==> config.mk <==
export PLATFORM = ihp-sg13g2
export DESIGN_NAME = perf_bus_arbiter_flat
export DESIGN_NICKNAME = d
export VERILOG_FILES = /design/src/rtl/perf_bus_arbiter_if.sv /design/src/rtl/perf_bus_arbiter.sv /design/src/flat_wrapper.sv
export SDC_FILE = /design/constraint.sdc
export NUM_CORES = 1
export LEC_CHECK = 0
export ABC_AREA = 1
export BUFFER_PORTS_ARGS = -buffer_cell sg13g2_buf_2
export CORE_ASPECT_RATIO = 0.5
export CORE_MARGIN = 20
export CORE_UTILIZATION = 48
export CTS_CLUSTER_DIAMETER = 100
export DETAILED_ROUTE_END_ITERATION = 8
export PLACE_DENSITY = 0.83
export SYNTH_ARGS = -nofsm -noshare
export SYNTH_HDL_FRONTEND = slang
export SYNTH_SLANG_ARGS = --single-unit
==> constraint.sdc <==
create_clock -name clk -period 1.4 [get_ports clk]
set_input_delay 0.14 -clock clk [delete_from_list [all_inputs] [get_ports clk]]
set_output_delay 0.14 -clock clk [all_outputs]
set_load 0.01 [all_outputs]
==> src/rtl/perf_bus_arbiter_if.sv <==
// Shared-port arbiter bus: two requesting masters plus the registered peripheral port.
// slave is the arbiter's view; master is the view of the surrounding masters and peripheral.
interface perf_bus_arbiter_if #(
    parameter int ADDR_WIDTH = 64,
    parameter int DATA_WIDTH = 64
);
    logic                  m0_req;
    logic                  m1_req;
    logic [ADDR_WIDTH-1:0] m0_addr;
    logic [ADDR_WIDTH-1:0] m1_addr;
    logic [DATA_WIDTH-1:0] m0_wdata;
    logic [DATA_WIDTH-1:0] m1_wdata;
    logic                  m0_wen;
    logic                  m1_wen;
    logic                  m0_lock;
    logic                  m1_lock;
    logic                  m0_gnt;
    logic                  m1_gnt;
    logic [DATA_WIDTH-1:0] m0_rdata;
    logic [DATA_WIDTH-1:0] m1_rdata;
    logic                  m0_rvalid;
    logic                  m1_rvalid;
    logic [ADDR_WIDTH-1:0] s_addr;
    logic [DATA_WIDTH-1:0] s_wdata;
    logic                  s_wen;
    logic [DATA_WIDTH-1:0] s_rdata;

    modport slave (
        input  m0_req, m1_req, m0_addr, m1_addr,
        input  m0_wdata, m1_wdata, m0_wen, m1_wen,
        input  m0_lock, m1_lock, s_rdata,
        output m0_gnt, m1_gnt, m0_rdata, m1_rdata,
        output m0_rvalid, m1_rvalid,
        output s_addr, s_wdata, s_wen
    );

    modport master (
        output m0_req, m1_req, m0_addr, m1_addr,
        output m0_wdata, m1_wdata, m0_wen, m1_wen,
        output m0_lock, m1_lock, s_rdata,
        input  m0_gnt, m1_gnt, m0_rdata, m1_rdata,
        input  m0_rvalid, m1_rvalid,
        input  s_addr, s_wdata, s_wen
    );
endinterface

==> src/rtl/perf_bus_arbiter.sv <==
// Two-master round-robin arbiter for the shared peripheral port,
// with ownership lock and bounded-wait preemption of a locked owner.
module perf_bus_arbiter #(
    parameter int ADDR_WIDTH = 64,
    parameter int DATA_WIDTH = 64,
    parameter int MAX_HOLD   = 8
) (
    input logic               clk,
    input logic               rst,
    perf_bus_arbiter_if.slave bus
);
    localparam int HW = $clog2(MAX_HOLD + 1);

    typedef enum logic [1:0] {
        IDLE  = 2'd0,
        LOCK0 = 2'd1,
        LOCK1 = 2'd2
    } state_e;

    state_e          state_q, state_d;
    logic            last_q, last_d;
    logic [HW-1:0]   hold_q, hold_d;
    logic            g0, g1;
    logic            hold_max;

    logic [ADDR_WIDTH-1:0] s_addr_q;
    logic [DATA_WIDTH-1:0] s_wdata_q;
    logic                  s_wen_q;
    logic                  rd0_q, rd1_q;
    logic                  rv0_q, rv1_q;
    logic [DATA_WIDTH-1:0] rdata0_q, rdata1_q;

    assign hold_max = (hold_q == HW'(MAX_HOLD));

    always_ff @(posedge clk or negedge rst) begin
        if (!rst) begin
            state_q <= IDLE;
            last_q  <= 1'b1;
            hold_q  <= '0;
        end else begin
            state_q <= state_d;
            last_q  <= last_d;
            hold_q  <= hold_d;
        end
    end

    always_comb begin
        state_d = state_q;
        last_d  = last_q;
        hold_d  = '0;
        if (g0) begin
            state_d = bus.m0_lock ? LOCK0 : IDLE;
            last_d  = 1'b0;
        end else if (g1) begin
            state_d = bus.m1_lock ? LOCK1 : IDLE;
            last_d  = 1'b1;
        end
        // Count only denials of the waiting master while the same lock persists
        if (state_q == LOCK0 && state_d == LOCK0 && bus.m1_req && !g1)
            hold_d = hold_max ? hold_q : hold_q + HW'(1);
        if (state_q == LOCK1 && state_d == LOCK1 && bus.m0_req && !g0)
            hold_d = hold_max ? hold_q : hold_q + HW'(1);
    end

    always_comb begin
        g0 = 1'b0;
        g1 = 1'b0;
        unique case (state_q)
            IDLE: begin
                if (bus.m0_req && bus.m1_req) begin
                    g0 = last_q;
                    g1 = !last_q;
                end else begin
                    g0 = bus.m0_req;
                    g1 = bus.m1_req;
                end
            end
            LOCK0: begin
                g1 = bus.m1_req && hold_max;
                g0 = bus.m0_req && !g1;
            end
            LOCK1: begin
                g0 = bus.m0_req && hold_max;
                g1 = bus.m1_req && !g0;
            end
            default: ;
        endcase
    end

    always_ff @(posedge clk or negedge rst) begin
        if (!rst) begin
            s_addr_q  <= '0;
            s_wdata_q <= '0;
            s_wen_q   <= 1'b0;
            rd0_q     <= 1'b0;
            rd1_q     <= 1'b0;
            rv0_q     <= 1'b0;
            rv1_q     <= 1'b0;
            rdata0_q  <= '0;
            rdata1_q  <= '0;
        end else begin
            if (g0) begin
                s_addr_q  <= bus.m0_addr;
                s_wdata_q <= bus.m0_wdata;
            end else if (g1) begin
                s_addr_q  <= bus.m1_addr;
                s_wdata_q <= bus.m1_wdata;
            end
            s_wen_q <= (g0 && bus.m0_wen) || (g1 && bus.m1_wen);
            rd0_q   <= g0 && !bus.m0_wen;
            rd1_q   <= g1 && !bus.m1_wen;
            rv0_q   <= rd0_q;
            rv1_q   <= rd1_q;
            if (rd0_q) rdata0_q <= bus.s_rdata;
            if (rd1_q) rdata1_q <= bus.s_rdata;
        end
    end

    assign bus.m0_gnt    = g0;
    assign bus.m1_gnt    = g1;
    assign bus.s_addr    = s_addr_q;
    assign bus.s_wdata   = s_wdata_q;
    assign bus.s_wen     = s_wen_q;
    assign bus.m0_rdata  = rdata0_q;
    assign bus.m1_rdata  = rdata1_q;
    assign bus.m0_rvalid = rv0_q;
    assign bus.m1_rvalid = rv1_q;
endmodule
==> src/flat_wrapper.sv <==
// flat-port wrapper written by rule: the top's interface ports become plain ports
module perf_bus_arbiter_flat 
#(
    parameter int ADDR_WIDTH = 64,
    parameter int DATA_WIDTH = 64,
    parameter int MAX_HOLD   = 8
)
  (clk, rst, bus_m0_req, bus_m1_req, bus_m0_addr, bus_m1_addr, bus_m0_wdata, bus_m1_wdata, bus_m0_wen, bus_m1_wen, bus_m0_lock, bus_m1_lock, bus_s_rdata, bus_m0_gnt, bus_m1_gnt, bus_m0_rdata, bus_m1_rdata, bus_m0_rvalid, bus_m1_rvalid, bus_s_addr, bus_s_wdata, bus_s_wen);
  perf_bus_arbiter_if #(.ADDR_WIDTH(ADDR_WIDTH), .DATA_WIDTH(DATA_WIDTH)) bus_i ();
  input logic clk;
  input logic rst;
  input wire logic [$bits(bus_i.m0_req)-1:0] bus_m0_req;
  input wire logic [$bits(bus_i.m1_req)-1:0] bus_m1_req;
  input wire logic [$bits(bus_i.m0_addr)-1:0] bus_m0_addr;
  input wire logic [$bits(bus_i.m1_addr)-1:0] bus_m1_addr;
  input wire logic [$bits(bus_i.m0_wdata)-1:0] bus_m0_wdata;
  input wire logic [$bits(bus_i.m1_wdata)-1:0] bus_m1_wdata;
  input wire logic [$bits(bus_i.m0_wen)-1:0] bus_m0_wen;
  input wire logic [$bits(bus_i.m1_wen)-1:0] bus_m1_wen;
  input wire logic [$bits(bus_i.m0_lock)-1:0] bus_m0_lock;
  input wire logic [$bits(bus_i.m1_lock)-1:0] bus_m1_lock;
  input wire logic [$bits(bus_i.s_rdata)-1:0] bus_s_rdata;
  output wire logic [$bits(bus_i.m0_gnt)-1:0] bus_m0_gnt;
  output wire logic [$bits(bus_i.m1_gnt)-1:0] bus_m1_gnt;
  output wire logic [$bits(bus_i.m0_rdata)-1:0] bus_m0_rdata;
  output wire logic [$bits(bus_i.m1_rdata)-1:0] bus_m1_rdata;
  output wire logic [$bits(bus_i.m0_rvalid)-1:0] bus_m0_rvalid;
  output wire logic [$bits(bus_i.m1_rvalid)-1:0] bus_m1_rvalid;
  output wire logic [$bits(bus_i.s_addr)-1:0] bus_s_addr;
  output wire logic [$bits(bus_i.s_wdata)-1:0] bus_s_wdata;
  output wire logic [$bits(bus_i.s_wen)-1:0] bus_s_wen;
  assign bus_i.m0_req = bus_m0_req;
  assign bus_i.m1_req = bus_m1_req;
  assign bus_i.m0_addr = bus_m0_addr;
  assign bus_i.m1_addr = bus_m1_addr;
  assign bus_i.m0_wdata = bus_m0_wdata;
  assign bus_i.m1_wdata = bus_m1_wdata;
  assign bus_i.m0_wen = bus_m0_wen;
  assign bus_i.m1_wen = bus_m1_wen;
  assign bus_i.m0_lock = bus_m0_lock;
  assign bus_i.m1_lock = bus_m1_lock;
  assign bus_i.s_rdata = bus_s_rdata;
  assign bus_m0_gnt = bus_i.m0_gnt;
  assign bus_m1_gnt = bus_i.m1_gnt;
  assign bus_m0_rdata = bus_i.m0_rdata;
  assign bus_m1_rdata = bus_i.m1_rdata;
  assign bus_m0_rvalid = bus_i.m0_rvalid;
  assign bus_m1_rvalid = bus_i.m1_rvalid;
  assign bus_s_addr = bus_i.s_addr;
  assign bus_s_wdata = bus_i.s_wdata;
  assign bus_s_wen = bus_i.s_wen;
  perf_bus_arbiter #(.ADDR_WIDTH(ADDR_WIDTH), .DATA_WIDTH(DATA_WIDTH), .MAX_HOLD(MAX_HOLD)) u_core (.clk(clk), .rst(rst), .bus(bus_i));
endmodule
==> ihp-sg13g2_excerpts/config.mk <==
# Excerpt of ihp-sg13g2/config.mk
# The design's config.mk overrides what is set with ?=.
export DONT_USE_CELLS += \
sg13g2_lgcp_1 \
sg13g2_sighold \
sg13g2_slgcp_1 \
sg13g2_dfrbp_2
export IO_PLACER_V ?= Metal2
export IO_PLACER_H ?= Metal3
export CORE_MARGIN ?= 17.5
export PLACE_DENSITY ?= 0.65
export MIN_ROUTING_LAYER    ?= Metal2
export MAX_ROUTING_LAYER    ?= Metal5
==> ihp-sg13g2_excerpts/tech.lef <==
# Excerpt of ihp-sg13g2/lef/sg13g2_tech.lef
LAYER Metal2
  TYPE ROUTING ;
  DIRECTION VERTICAL ;
  PITCH 0.48 ;
  WIDTH 0.20 ;
END Metal2
LAYER Metal3
  TYPE ROUTING ;
  DIRECTION HORIZONTAL ;
  PITCH 0.42 ;
  WIDTH 0.20 ;
END Metal3
LAYER Metal4
  TYPE ROUTING ;
  DIRECTION VERTICAL ;
  PITCH 0.48 ;
  WIDTH 0.20 ;
END Metal4
LAYER Metal5
  TYPE ROUTING ;
  DIRECTION HORIZONTAL ;
  PITCH 0.42 ;
  WIDTH 0.20 ;
END Metal5
# Excerpt of ihp-sg13g2/lef/sg13g2_stdcell.lef
SITE CoreSite
  CLASS CORE ;
  SIZE 0.48 BY 3.78 ;
END CoreSite
==> ihp-sg13g2_excerpts/setRC.tcl <==
# Excerpt of ihp-sg13g2/setRC.tcl
# kohm/um and pF/um, for estimates until the routed wires are extracted.
set_layer_rc -layer Metal2 -resistance 2.53519E-03 -capacitance 1.69121E-04
set_layer_rc -layer Metal3 -resistance 1.54329E-03 -capacitance 1.82832E-04
set_layer_rc -layer Metal4 -resistance 6.31424E-04 -capacitance 1.66454E-04
set_layer_rc -layer Metal5 -resistance 6.84051E-04 -capacitance 8.57431E-05
set_wire_rc -signal -resistance 2.07259E-03 -capacitance 1.73072E-04
set_wire_rc -clock -resistance 2.48603E-03 -capacitance 1.44812E-04
==> ihp-sg13g2_excerpts/cells.lib <==
/* An excerpt, not the whole library; the values are those that the flow read. Cells: for some kinds
   of gate, the type with the most total area after synthesis of the first run. Some cells of the
   worst setup path after layout of the first run are included. Some of that path's arcs have their
   delay table, with only the index points near the path's slews and loads. Where several tables fit
   an arc's edges, the slowest sets its delay; tables that set no delay on this path are left out.
   Everything else is left out. */
/* ihp-sg13g2/lib/sg13g2_stdcell_typ_1p20V_25C.lib */
library (sg13g2_stdcell_typ_1p20V_25C) {
  delay_model : table_lookup;
  capacitive_load_unit (1,pf);
  leakage_power_unit : "1pW";
  time_unit : "1ns";
  voltage_unit : "1V";
  input_threshold_pct_fall : 50;
  input_threshold_pct_rise : 50;
  nom_temperature : 25;
  nom_voltage : 1.2;
  output_threshold_pct_fall : 50;
  output_threshold_pct_rise : 50;
  slew_lower_threshold_pct_fall : 20;
  slew_lower_threshold_pct_rise : 20;
  slew_upper_threshold_pct_fall : 80;
  slew_upper_threshold_pct_rise : 80;
  operating_conditions (sg13g2_stdcell_typ_1p20V_25C) {
    process : 1;
    temperature : 25;
    voltage : 1.2;
  }
  lu_table_template (TIMING_DELAY_7x7ds1) {
    variable_1 : input_net_transition;
    variable_2 : total_output_net_capacitance;
  }
  cell (sg13g2_a22oi_1) {
    area : 10.8486;
    cell_leakage_power : 138.865;
    pin (Y) {
      direction : "output";
      function : "!((A1*A2)+(B1*B2))";
      max_capacitance : 0.3;
      timing () {
        related_pin : "A2";
        timing_sense : negative_unate;
        timing_type : combinational;
        when : "(A1 * B1)";
        cell_fall (TIMING_DELAY_7x7ds1) {
          index_1 ("0.0186, 0.0966");
          index_2 ("0.001, 0.0234");
          values ( \
            "0.0483823, 0.143352", \
            "0.0785711, 0.180684" \
          );
        }
      }
    }
    pin (A1) {
      direction : "input";
      capacitance : 0.00310361;
    }
    pin (A2) {
      direction : "input";
      capacitance : 0.00309569;
    }
    pin (B1) {
      direction : "input";
      capacitance : 0.00303787;
    }
    pin (B2) {
      direction : "input";
      capacitance : 0.00301539;
    }
  }
  cell (sg13g2_buf_1) {
    area : 7.2576;
    pin (X) {
      direction : "output";
      function : "A";
      max_capacitance : 0.3;
      timing () {
        related_pin : "A";
        timing_sense : positive_unate;
        timing_type : combinational;
        cell_rise (TIMING_DELAY_7x7ds1) {
          index_1 ("0.0186, 0.0966, 0.174");
          index_2 ("0.001, 0.0234, 0.039");
          values ( \
            "0.0497009, 0.115315, 0.158891", \
            "0.0829743, 0.149228, 0.192875", \
            "0.103788, 0.170779, 0.214343" \
          );
        }
      }
    }
    pin (A) {
      direction : "input";
      capacitance : 0.00226339;
    }
  }
  cell (sg13g2_dfrbpq_1) {
    area : 48.9888;
    cell_leakage_power : 510.516;
    pin (Q) {
      direction : "output";
      function : "IQ";
      max_capacitance : 0.3;
      timing () {
        related_pin : "CLK";
        timing_sense : non_unate;
        timing_type : rising_edge;
        cell_fall (TIMING_DELAY_7x7ds1) {
          index_1 ("0.0186, 0.0966");
          index_2 ("0.001, 0.0234");
          values ( \
            "0.154285, 0.209118", \
            "0.191894, 0.246853" \
          );
        }
      }
    }
    pin (CLK) {
      direction : "input";
      capacitance : 0.00276968;
    }
    pin (D) {
      direction : "input";
      capacitance : 0.00141962;
    }
    pin (RESET_B) {
      direction : "input";
      capacitance : 0.00508666;
    }
    ff (IQ,IQN) {
      clear : "RESET_B'";
      clocked_on : "CLK";
      next_state : "D";
    }
  }
  cell (sg13g2_mux2_1) {
    area : 18.144;
    cell_leakage_power : 246.339;
    pin (X) {
      direction : "output";
      function : "(!S*A0)+(S*A1)";
      max_capacitance : 0.3;
    }
    pin (A0) {
      direction : "input";
      capacitance : 0.00278055;
    }
    pin (A1) {
      direction : "input";
      capacitance : 0.00288461;
    }
    pin (S) {
      direction : "input";
      capacitance : 0.00505031;
    }
  }
  cell (sg13g2_nand2_1) {
    area : 7.2576;
    pin (Y) {
      direction : "output";
      function : "!(A*B)";
      max_capacitance : 0.3;
      timing () {
        related_pin : "B";
        timing_sense : negative_unate;
        timing_type : combinational;
        cell_fall (TIMING_DELAY_7x7ds1) {
          index_1 ("0.0186, 0.0966");
          index_2 ("0.001, 0.0234, 0.039");
          values ( \
            "0.0350609, 0.128175, 0.191859", \
            "0.0596944, 0.16506, 0.229528" \
          );
        }
      }
    }
    pin (A) {
      direction : "input";
      capacitance : 0.00288593;
    }
    pin (B) {
      direction : "input";
      capacitance : 0.00297812;
    }
  }
  cell (sg13g2_nor2_2) {
    area : 10.8864;
    pin (Y) {
      direction : "output";
      function : "!(A+B)";
      max_capacitance : 0.3;
      timing () {
        related_pin : "A";
        timing_sense : negative_unate;
        timing_type : combinational;
        cell_rise (TIMING_DELAY_7x7ds1) {
          index_1 ("0.0186, 0.0966");
          index_2 ("0.001, 0.0234");
          values ( \
            "0.0393946, 0.106203", \
            "0.0627281, 0.136898" \
          );
        }
      }
    }
    pin (A) {
      direction : "input";
      capacitance : 0.00580332;
    }
    pin (B) {
      direction : "input";
      capacitance : 0.00560432;
    }
  }
  cell (sg13g2_o21ai_1) {
    area : 9.072;
    pin (Y) {
      direction : "output";
      function : "!((A1+A2)*B1)";
      max_capacitance : 0.3;
      timing () {
        related_pin : "B1";
        timing_sense : negative_unate;
        timing_type : combinational;
        when : "(!A1 * A2)";
        cell_rise (TIMING_DELAY_7x7ds1) {
          index_1 ("0.0186, 0.0966");
          index_2 ("0.001, 0.0234");
          values ( \
            "0.0262113, 0.103863", \
            "0.049992, 0.147256" \
          );
        }
      }
    }
    pin (A1) {
      direction : "input";
      capacitance : 0.00337155;
    }
    pin (A2) {
      direction : "input";
      capacitance : 0.0033406;
    }
    pin (B1) {
      direction : "input";
      capacitance : 0.00320963;
    }
  }
}
After elaboration in Yosys (flattened, before gate mapping)
Cells that the tools add are included.

word-level totals
  register bits = 268
  bits of input ports = 328
  output and inout port bits = 261
  logic and storage cells = 60

cells by class
  add/sub/neg operators = 1
  equal/unequal tests = 5
  muxes and demuxes = 17
  reductions and logical operators = 25

operator list
  operator                                             count
  two-way mux 64 bit                                   4
  logical AND 1 bit                                    15
  two-way mux 4 bit                                    3
  zero test 1 bit                                      7
  two-way mux 2 bit                                    3
  one-hot mux 1 bit (3 select lines)                   2
  two-way mux 1 bit                                    5
  adder 4 x 1 -> 4 bit, second input constant          1
  equality test 2 x 1 -> 1 bit, second input constant  2
  equality test 2 bit, second input constant           2
  equality test 4 bit, second input constant           1
  zero test 2 bit                                      1
  nonzero test 2 bit                                   1
  logical OR 1 bit                                     1

Depth between registers and ports, before layout
Gate-level depths: netlist of the first run.

  depth after elaboration = 13
  mapped depth = 14
  depth with buffers taken out = 13

Worst setup path after synthesis of the first run
No wires, ideal clock.

  kind = register to register
  from = register u_core.hold_q[0]
  to = register u_core.s_addr_q[10], in the netlist u_core.bus.s_addr[10]
  setup time = 0.126 ns
  data arrival time = 0.983 ns
  required time = 1.274 ns
  slack = 0.291 ns
  cell stages (with the launch flop) = 13
  buffers on the path = 3
  clock period less this slack = 1.109 ns
  path through = dfrbpq_1 -> nor2_2 -> nand3_1 -> nand2_1 -> nand2_2 -> nand2_1 -> nand2_2 -> buf_8 -> nor2_2 -> inv_4 -> buf_16 -> buf_16 -> o21ai_1

on the way
  word-level cells in the longest chain between the ends = 6
  elaborated cells between the ends (all ways) = 11
  classes of those cells = eq/ne (1); mux (3); reduce/logical (7)

ends and longest elaborated chain
  element                                                          RTL line                                        RTL
  start, declared                                                  perf_bus_arbiter.sv:22                          logic [HW-1:0] hold_q, hold_d;
  start signal, assigned                                           perf_bus_arbiter.sv:43                          hold_q <= hold_d;
  equality test 4 bit (*)                                          perf_bus_arbiter.sv:33                          assign hold_max = (hold_q == HW'(MAX_HOLD));
  logical AND 1 bit (on tied branches)                             perf_bus_arbiter.sv:79, perf_bus_arbiter.sv:83
  zero test 1 bit (on tied branches)                               perf_bus_arbiter.sv:80, perf_bus_arbiter.sv:84
  logical AND 1 bit (on tied branches)                             perf_bus_arbiter.sv:80, perf_bus_arbiter.sv:84
  one-hot mux 1 bit (3 select lines)                               perf_bus_arbiter.sv:68                          unique case (state_q)
  two-way mux 64 bit / nonzero test 2 bit (equally long branches)  -
  end signal, assigned                                             perf_bus_arbiter.sv:103                         s_addr_q <= bus.m0_addr;
  end signal, assigned                                             perf_bus_arbiter.sv:106                         s_addr_q <= bus.m1_addr;
  end, declared                                                    perf_bus_arbiter.sv:26                          logic [ADDR_WIDTH-1:0] s_addr_q;

Mark *: on every way between the ends. The rest lies on a longest branch, timed or not.
A chain may end at the register's enable or synchronous reset.

Worst setup path in the final report of the first run
  from = register u_core.hold_q[1]
  to = register u_core.s_addr_q[25], in the netlist u_core.bus.s_addr[25]

Same word-level chain as after synthesis.

The excerpt's cells in the synthesized netlist of the first run
cells by type
  cell              count  area of all instances (sq um)
  dfrbpq_1          268    13,129.0
  mux2_1            128    2,322.4
  a22oi_1           128    1,388.6
  o21ai_1           132    1,197.5
  buf_1             16     116.1
  nand2_1           16     116.1
  nor2_2            3      32.7
  other types (16)  216    1,983.1
  all cells         907    20,285.6

Worst setup path after layout of the first run, arc by arc
Loads are pin plus wire capacitance. Wire resistance can move a delay away from a plain table lookup.

start of the path
  kind = register to register
  launch clock arrival = 0.2539 ns

arcs
  cell      arc       transitions   input wire delay (ns)  input transition (ns)  load (pF)  cell delay (ns)
  dfrbpq_1  CLK to Q  rise to fall  0.0000                 0.0229                 0.0116     0.1821
  nor2_2    A to Y    fall to rise  0.0002                 0.0439                 0.0179     0.0990
  nand2_1   B to Y    rise to fall  0.0002                 0.0906                 0.0099     0.0994
  nor2_2    B to Y    fall to rise  0.0001                 0.0729                 0.0109     0.0797
  nor2b_2   A to Y    rise to fall  0.0002                 0.0686                 0.0183     0.0600
  a21oi_2   A2 to Y   fall to rise  0.0002                 0.0448                 0.0280     0.1405
  buf_8     A to X    rise to rise  0.0005                 0.1414                 0.0570     0.1295
  buf_2     A to X    rise to rise  0.0024                 0.0449                 0.0348     0.1202
  buf_1     A to X    rise to rise  0.0007                 0.0802                 0.0148     0.1166
  a22oi_1   A2 to Y   rise to fall  0.0002                 0.0691                 0.0100     0.1081
  o21ai_1   B1 to Y   fall to rise  0.0002                 0.0837                 0.0064     0.0689

at the end point
  data arrival time = 1.4629 ns
  required time = 1.5158 ns
  slack = 0.0530 ns

==> results by group, run 1 <==
Timing
  – Final min period: between 1000 and 1500 ps
  – Period utilization: a little over nine tenths
  – Final hold violations: 0
  – Clock skew: around 6.6 ps
  – Pins Over Slew Limit: 0
  – Least-Margin Pin Slew: around 260 ps
  – Fmax: 0.742 GHz
  – Max-fanout violation count: 0
  – Unrepaired setup endpoints after global routing: true
  – Final setup vio count: 0
  – Final hold slack: 82.9 ps
  – Slew HR: 89.8%

Die
  – Die area: a little over 0.06 mm2
  – Core Area: about 0.041 mm2
  – Top-level I/O count: just under 600
  – Num rows: 37
  – Initial Util: 50.0%
  – Die height: roughly 190 um
  – Chip Width: between 300 and 400 um
  – Well Taps: 0

CTS
  – Clock sink total: between 200 and 300
  – Clk root buf: buf_16
  – CTS max path bufs: 3
  – Worst-path clk slew: roughly 30 ps
  – CTS Buf Count: 43
  – CTS tree: done
  – Worst-skew pair later-pin latency: roughly 260 ps
  – H-tree Lvls: 3

Run status
  – Outcome: finished, final reports clean

Logic synthesis
  – Post-Syn Area: a little over 0.02 mm2
  – Synthesized net count: about 1200
  – Yosys warning total: 1
  – Syn Inst Count: between 900 and 1000
  – Prevailing post-synth register cell: dfrbpq_1
  – Cell variety after synth: 23
  – #FFs+latches synth: between 200 and 300
  – Synth Area per Inst: 22.4 um2
  – Register area share after synthesis: 64.7%

Layout
  – Share of post-route cells with drive strength above 1: ~45%
  – Area grow syn2layout: 40.9%
  – Antenna diodes: 0
  – Nets@finish: 1980

Setup path
  – Setup slack, reg-to-reg: between 50 and 60 ps
  – Worst Setup EP: u_core.bus.s_addr[25]
  – CP max FO: 8
  – Reg-to-Reg Start: u_core.hold_q[1]
  – Worst Path Arrival: about 1500 ps
  – Crit path launch type: register
  – CP Class: reg2reg
  – CP Capture Type: register
  – R2R cell count: 10
  – CP startpoint: u_core.hold_q[1]
  – RR Endpoint: u_core.bus.s_addr[25]
  – Required @ worst endpoint: about 1500 ps

Global route
  – Busiest layer in global routing: Metal2
  – Grt Metal2 use: between 30 and 40%
  – GR Layer Usage Metal3: roughly 17%
  – Initial antenna violation count: 0
  – GRT Resource Usage Total: roughly an eighth
  – First-pass GRT wire length: slightly below 90000 um
  – GR Metal4 Demand/Resource: 0.708%
  – Vias in the first global route: 10360
  – Largest net degree at the start of global routing: 9
  – Grt ovf: 0

Detailed routing
  – Mean number of vias per cell: 6.26
  – DRC: 0
  – First-pass DRT Iterations: 5
  – Detailed Route WL: 64000 um
  – Final ANT Viol Nets: 0
  – Iteration-0 DRC Markers: 956
  – Drt wl/cell: 38.6 um
  – Vias post-DR: around 10000

Run
  – Max-Cap Viols: 0

Placement
  – IO Port Bufs: 588
  – Placer Congestion: 0.634
  – Final HPWL DP: about 54000 um

Power
  – Maximum VDD drop: 18.3 mV
  – Leakage: 1020 nW
  – Final Power: 0.0345 W
  – Pwr dens: 1210 mW/mm2

Worst hold path
  – Worst Hold Class: in2reg
## placed cells by master, fill, tap and decap left out
master / n
nand3_1: 6
dfrbpq_1: 263
buf_16: 51
xnor2_1: 2
inv_4: 3
dlygate4sd3_1: 2
nor2_1: 5
nand2_1: 13
inv_2: 2
o21ai_1: 132
a22oi_1: 128
nand2_2: 9
mux2_1: 128
nor2b_2: 6
buf_8: 11
nor3_1: 2
nor2b_1: 1
dfrbpq_2: 5
buf_2: 633
nor2_2: 5
a21oi_2: 2
inv_1: 138
buf_1: 98
buf_4: 12
## flip-flops by register name (all words and copies together), names as in the netlist
| signal | cells |
|---|---|
| u_core.bus.m0_rdata | 64 |
| u_core.bus.m1_rdata | 64 |
| u_core.bus.s_addr | 64 |
| u_core.bus.s_wdata | 64 |
| u_core.hold_q | 4 |
| u_core.state_q | 2 |
| u_core.bus.m0_rvalid | 1 |
| u_core.bus.m1_rvalid | 1 |
| u_core.bus.s_wen | 1 |
| u_core.last_q | 1 |
| u_core.rd0_q | 1 |
| u_core.rd1_q | 1 |
## kinds of logic after synthesis
family	after synthesis	share of synthesized area, %
DFF	268	64.7
AOI/OAI and AO/OA	262	12.9
buffers and inverters	200	8.77
muxes	128	11.4
and+or+nand+nor	47	2.05
xor gates and xnor gates	2	0.143
## stage by stage
step | setup TNS (ps) | setup slack, ps | cell area (um2) | cells | util [%]
global placement | 0 | 71.8 | 26100 | 1599 | 64.3
floorplan | 0 | 291 | 20300 | 907 | -
CTS | 0 | 7.50 | 28400 | 1651 | 70.0
detailed placement | 0 | 11.9 | 26100 | 1599 | 64.3
global route | -15.4 | -7.54 | 28600 | 1657 | 70.4
finish | 0 | 53.0 | 28600 | 1657 | 70.4
## final cells by class
type | count | area [um2]
Fill cell | 1744 | 12000
Timing Repair Buffer | 758 | 7010
Clock buffer | 49 | 2220
Multi-Input combinational cell | 439 | 5410
Inverter | 142 | 787
Sequential cell | 268 | 13100
Clock inverter | 1 | 10.9
## report_power, final
| group | switching (W) | internal [W] | total (W) |
|---|---|---|---|
| combinational | 0.00527 | 0.00479 | 0.0101 |
| sequential | 0.00139 | 0.0156 | 0.0170 |
| clock | 0.00235 | 0.00509 | 0.00744 |
| total | 0.00901 | 0.0255 | 0.0345 |
## how the worst min path moves through the flow
stage | start | end | slack (ps) | cells past startpoint
floorplan | u_core.rd0_q | u_core.bus.m0_rvalid | 190 | 0
global placement | bus_m0_wen | u_core.rd0_q | 270 | 2
detailed placement | bus_m0_wen | u_core.rd0_q | 270 | 2
CTS | bus_s_rdata[33] | u_core.bus.m1_rdata[33] | 50 | 2
global route | bus_s_rdata[33] | u_core.bus.m0_rdata[33] | 50 | 2
finish | bus_s_rdata[60] | u_core.bus.m0_rdata[60] | 80 | 2
## repair_timing
| item | 4_1_cts | 5_1_grt |
|---|---|---|
| hold endpoints to repair | 2 | 0 |
| hold buffers | 2 | 0 |
| setup buffers | 0 | 6 |
| resized for setup | 5 | 27 |
| endpoints found under the setup margin | 57 | 101 |
| pin swaps | 0 | 5 |
## critical path, cell delays in order (launching register included)
cell and delay (ps):
dfrbpq_1 180, nor2_2 100, nand2_1 100, nor2_2 80, nor2b_2 60, a21oi_2 140
buf_8 130, buf_2 120, buf_1 120, a22oi_1 110, o21ai_1 70
## synthesized netlist by cell type (2+ instances only)
cell type | count | area, um2
o21ai_1 | 132 | 1200
buf_4 | 3 | 43.5
buf_2 | 22 | 200
nor2b_1 | 3 | 27.2
buf_1 | 16 | 116
nor2b_2 | 4 | 50.8
mux2_1 | 128 | 2320
buf_16 | 11 | 499
nand2_2 | 6 | 65.3
xnor2_1 | 2 | 29.0
nor2_2 | 3 | 32.7
inv_1 | 140 | 762
nor3_1 | 2 | 18.1
nand3_1 | 6 | 54.4
buf_8 | 6 | 142
a22oi_1 | 128 | 1390
nand2_1 | 16 | 116
nor2_1 | 7 | 50.8
dfrbpq_1 | 268 | 13100
## layer usage
layer,wire [um],vias up
Metal5,52,-
Metal4,3460,11
Metal3,22600,487
Metal2,37900,5029
Metal1,-,4852
(Power assumes the default switching activity.)
==> run 2, diff against run 1 <==
- REMOVE_ABC_BUFFERS: not set -> 1
==> run 2 against run 1 <==
Against the previous run:
- combinational power increased by 9.9%
- global-route usage decreased by 0.46 points
- worst hold slack got worse by 52 ps
- critical path type unchanged
- largest power group unchanged
- critical endpoint is now u_core.bus.s_addr[4]
==> results by group, run 2 (synthesized netlist as in run 1, its figures left out) <==
Run status
  – Outcome: finished, final reports clean

Die
  – Core Area: about 0.04 mm2
  – Chip Width: 331 um
  – Top-level I/O count: between 500 and 600
  – Num rows: 37
  – Initial Util: between 40 and 50%
  – Die height: 185 um
  – Well Taps: 0
  – Die area: between 0.06 and 0.07 mm2

CTS
  – CTS max path bufs: 3
  – Clk root buf: buf_16
  – CTS tree: done
  – H-tree Lvls: 3
  – CTS Buf Count: 43
  – Clock sink total: between 200 and 300
  – Worst-path clk slew: around 30 ps
  – Worst-skew pair later-pin latency: around 260 ps

Power
  – Total internal power: 0.0264 W
  – Leakage: about 1000 nW
  – Flop pwr share: 47.7%
  – Final Power: roughly 0.036 W
  – Switch Pwr: roughly 0.0092 W
  – Combinational power share: 31.3%
  – Clock power frac: between 20% and 30%
  – Switching share of power: roughly a quarter
  – Maximum VDD drop: 20.5 mV
  – Pwr dens: ~1200 mW/mm2

Global route
  – Largest net degree at the start of global routing: 9
  – Initial antenna violation count: 0
  – GRT Resource Usage Total: around an eighth
  – Grt ovf: 0
  – Vias in the first global route: roughly 10000
  – First-pass GRT wire length: 86300 um

Placement
  – Placer Congestion: around 0.56
  – Final HPWL DP: about 52000 um
  – IO Port Bufs: a little under 600
  – Placed Cells: between 1500 and 2000

Detailed routing
  – Final ANT Viol Nets: 0
  – Drt wl/cell: between 30 and 40 um
  – WL Metal3: about 20000 um
  – DRC: 0
  – Wl on Metal2: between 40000 and 50000 um
  – First-pass DRT Iterations: 4
  – Mean number of vias per cell: between 6 and 7
  – Vias post-DR: between 10000 and 15000
  – Detailed Route WL: between 60000 and 70000 um
  – Iteration-0 DRC Markers: 896
  – Metal4 Wirelength: approximately 2900 um

Timing
  – Clock skew: approximately 6.3 ps
  – Final setup vio count: 0
  – Unrepaired setup endpoints after global routing: true
  – Fmax: a little over 0.7 GHz
  – Slew HR: 90.1%
  – Max-fanout violation count: 0
  – Final hold violations: 0
  – Pins Over Slew Limit: 0
  – Least-Margin Pin Slew: approximately 250 ps
  – Final min period: between 1000 and 1500 ps
  – Period utilization: between 90 and 100%

Run
  – Max-Cap Viols: 0

Layout
  – Area grow syn2layout: 43.8%
  – Non-Filler Instances: roughly 1700
  – Nets@finish: about 2000
  – Antenna diodes: 0
  – Filler cell count: between 1500 and 2000
  – Commonest non-fill, non-tap cells in the layout: buf_2 (609), dfrbpq_1 (266), inv_1 (139), o21ai_1 (132)
  – Share of post-route cells with drive strength above 1: approximately 44%
  – Commonest non-fill, non-tap cell in the layout: buf_2

Setup path
  – Setup slack, reg-to-reg: 9 ps
  – Reg-to-Reg Start: u_core.hold_q[0]
  – CP Class: reg2reg
  – Worst path bufs/invs: 4
  – CP max FO: 8
  – Most used cell, CP: nand2_2
  – Critical path's top delay family: simple AND/OR/NAND/NOR gates
  – Worst Path Arrival: 1510 ps
  – Worst path max stage delay: ~190 ps
  – Required @ worst endpoint: 1520 ps
  – Slowest library cell on the worst path: dfrbpq_2
  – Crit path launch type: register
  – Cell Chain, Critical Path: nor2_2, nand3_1, nand2_2, nand2_2, nand2_2, nand2_2, buf_8, nor2_2, inv_4, buf_16, buf_16, o21ai_1
  – CP Capture Type: register
  – CP startpoint: u_core.hold_q[0]

Worst hold path
  – Worst Hold Class: in2reg
  – Hold_sp: bus_m0_wen
## run 2: changes by cell type in the layout (fill, tap and decap cells not counted), sizes merged
cell         before  now
buf             805  808
dlygate4sd3       2    1
## run 2: path summary, 6_finish.rpt
path                                      endpoint  cells past startpoint
max                           u_core.bus.s_addr[4]                     12
min reg2reg                 u_core.bus.s_wdata[11]                      2
min in group asynchronous  u_core.bus.m1_rdata[54]                      2
max reg2reg                   u_core.bus.s_addr[4]                     12
max in group asynchronous    u_core.bus.s_addr[10]                      4
min                                   u_core.rd0_q                      2
## run 2: metal layers
| metal | part of all wire (%) | GRT usage [%] | up-vias |
|---|---|---|---|
| Metal5 | 0.016 | 0 | - |
| Metal1 | - | - | 4843 |
| Metal3 | 32 | 14.5 | 428 |
| Metal4 | 4.6 | 0.411 | 4 |
| Metal2 | 64 | 37.7 | 5154 |
## run 2: area by class of cell
cell class,count,area (um2),area share [%]
Clock buffer,49,2220,7.62
Clock inverter,1,10.9,0.0373
Inverter,142,782,2.68
Multi-Input combinational cell,439,5420,18.6
Sequential cell,268,13100,45.0
Timing Repair Buffer,760,7610,26.1
## run 2: timing repair
item / 4_1_cts / 5_1_grt
setup buffers: 6 / 21
hold endpoints to repair: 1 / 0
pin swaps: 8 / 27
hold buffers: 1 / 0
resized for setup: 23 / 82
setup endpoints to repair: 45 / 117
## run 2: metrics by stage
step	setup TNS [ps]	instance area, um2	hold WS (ps)	utilization, %	setup WS, ps
2_1_floorplan	-373560	19300	196	-	-2660
3_3_place_gp	0	25900	269	63.7	51.5
3_5_place_dp	-1370	25900	278	63.7	-83.0
4_1_cts	-16.0	28300	5.28	69.6	-12.4
5_1_grt	-2660	29200	7.66	71.9	-74.0
6_report	0	29200	30.4	71.9	9.02
## run 2: power by group through the flow
stage,logic [W],clock network [W],registers [W]
after floorplan,0.00370,0,0.0175
after global placement,0.00936,0,0.0168
after detailed placement,0.00965,0,0.0170
after CTS,0.00985,0.00751,0.0169
after global routing,0.0119,0.00778,0.0172
final,0.0111,0.00747,0.0170
==> run 3, diff against run 2 <==
- GPL_TIMING_DRIVEN: not set -> 0
==> run 3 against run 2 <==
Against the previous run:
- the flow now finishes with violations (setup timing)
- global-route usage increased by 0.68 points
- combinational power increased by 9.9%
- worst setup slack got worse by 180 ps
- cell count increased by 1.0%
- sequential share of layout area decreased by 1.0 points
- non-clock buffer count increased by 17
- die area unchanged
==> results by group, run 3 (synthesized netlist as in run 1, its figures left out) <==
Run status
  – Outcome: finished, violations left
  – Failing checks: setup timing

Detailed routing
  – Metal4 Wirelength: 4360 um
  – First-pass DRT Iterations: 5
  – Detailed Route WL: about 65000 um
  – WL Metal3: 20500 um
  – Wl on Metal2: between 30000 and 40000 um
  – Final ANT Viol Nets: 0
  – Mean number of vias per cell: between 6 and 7
  – Iteration-0 DRC Markers: ~1200
  – DRC: 0
  – Drt wl/cell: approximately 39 um
  – Vias post-DR: ~11000

Timing
  – Final min period: 1570 ps
  – Unrepaired setup endpoints after global routing: true
  – Fmax: about 0.64 GHz
  – Clock skew: around 6.3 ps
  – Pins Over Slew Limit: 0
  – Final hold violations: 0
  – Final hold slack: 81.7 ps
  – Fin worst setup slack: -172 ps
  – Slew HR: 89.0%
  – Period utilization: 112%
  – Final setup vio count: ~130
  – Max-fanout violation count: 0
  – Setup TNS Final: -8770 ps
  – Least-Margin Pin Slew: roughly 280 ps

Global route
  – Grt ovf: 0
  – First-pass GRT wire length: roughly 90000 um
  – Vias in the first global route: 10532
  – Largest net degree at the start of global routing: 9
  – Initial antenna violation count: 0
  – GRT Resource Usage Total: 13.2%

Layout
  – Area grow syn2layout: 47.3%
  – Antenna diodes: 0
  – Filler cell count: roughly 1600
  – Share of post-route cells with drive strength above 1: ~44%
  – Register area: between 0.01 and 0.015 mm2
  – Commonest non-fill, non-tap cells in the layout: buf_2 (598), dfrbpq_1 (263), inv_1 (138), o21ai_1 (132)
  – Nets@finish: between 1500 and 2000
  – Final Core Density: 73.6%
  – Multi-input logic area: between 0.005 and 0.006 mm2
  – Cell area after layout: 0.0299 mm2
  – Commonest non-fill, non-tap cell in the layout: buf_2

Placement
  – Placer Congestion: 0.569
  – Placed Area: approximately 0.026 mm2
  – Final HPWL DP: roughly 52000 um
  – Place WS: -788 ps
  – IO Port Bufs: slightly below 600

CTS
  – CTS tree: done
  – CTS Buf Count: between 40 and 50
  – CTS max path bufs: 3
  – Worst-path clk slew: about 20 ps
  – Worst-skew pair later-pin latency: ~260 ps
  – Clock sink total: around 270
  – H-tree Lvls: 3
  – Clk root buf: buf_16

Setup path
  – Setup slack, reg-to-reg: -170 ps
  – CP max FO: 8
  – Worst path max stage delay: 190 ps
  – Crit path launch type: register
  – Required @ worst endpoint: 1510 ps
  – Slowest library cell on the worst path: dfrbpq_2
  – CP Class: reg2reg
  – Cell Chain, Critical Path: nor2_2, buf_1, nand3_1, nand2_2, nand2_2, nand2_2, nand2_2, buf_4, nor2_2, inv_4, buf_16, buf_16, buf_16, buf_16, o21ai_1
  – Worst Path Arrival: roughly 1700 ps
  – CP Capture Type: register

Die
  – Num rows: 37
  – Die height: about 190 um
  – Die area: ~0.06 mm2
  – Well Taps: 0
  – Core Area: between 0.04 and 0.05 mm2
  – Top-level I/O count: around 590
  – Chip Width: roughly 330 um
  – Initial Util: about 50%

Power
  – Pwr dens: around 1200 mW/mm2
  – Leakage: between 900 and 1000 nW
  – Maximum VDD drop: roughly 17 mV

Worst hold path
  – Worst Hold Class: in2reg

Run
  – Max-Cap Viols: 0
## run 3: cell types whose count changed in the layout (fill, tap and decap cells not counted), moves of 3 or more
| cell | delta |
|---|---|
| buf_4 | -9 |
| buf_16 | +14 |
| nand2_1 | -4 |
| dfrbpq_2 | +3 |
| nand2_2 | +4 |
| buf_2 | -11 |
| buf_1 | +16 |
| buf_8 | +6 |
| dfrbpq_1 | -3 |
## run 3: layout make-up
| class | instances | area share [%] |
|---|---|---|
| multi-input cells | 439 | 18.2 |
| clock buffers | 49 | 7.44 |
| flip-flops and latches | 268 | 44.0 |
| clock inverters | 1 | 0.0364 |
| inverters | 142 | 2.62 |
| repair buffers | 777 | 27.7 |
## run 3: final timing paths
kind / start / to / cells after the start
min in group asynchronous: rst / u_core.bus.m1_rdata[57] / 3
max: u_core.hold_q[0] / u_core.bus.s_addr[22] / 15
min reg2reg: u_core.bus.s_wdata[55] / u_core.bus.s_wdata[55] / 2
max reg2reg: u_core.hold_q[0] / u_core.bus.s_addr[22] / 15
min: bus_m0_addr[6] / u_core.bus.s_addr[6] / 3
max in group asynchronous: rst / u_core.bus.m0_rdata[32] / 6
## run 3: power by group
group | internal (W) | switching (W) | total (W)
combinational | 0.00647 | 0.00577 | 0.0122
sequential | 0.0156 | 0.00131 | 0.0169
clock | 0.00509 | 0.00239 | 0.00749
## run 3: what timing repair did
action | CTS | global route
resized for setup | 185 | 23
pin swaps | 26 | 16
hold buffers | 2 | 0
setup buffers | 72 | 10
endpoints found under the hold margin | 2 | 0
setup endpoints to repair | 134 | 153
## run 3: per-stage QoR
step,power (W),instances
finish,0.0366,1676
global route,0.0380,1676
detailed placement,0.0264,1572
CTS,0.0365,1686
floorplan,0.0212,849
global placement,0.0259,1437
## run 3: routing by layer
metal | GRT usage [%] | vias up | share of wire (%)
Metal3 | 15.1 | 557 | 32
Metal4 | 1.28 | 8 | 6.7
Metal1 | - | 4886 | -
Metal2 | 39.1 | 5129 | 62
Metal5 | 0.0168 | - | 0.18
## run 3: worst max-delay path: cells and delay by family (launching register included)
family	cells	cell delay (ps)
AO/OA/AOI/OAI	1	120
flip-flops	1	190
buffers and inverters	7	580
AND/OR/NAND/NOR	7	510
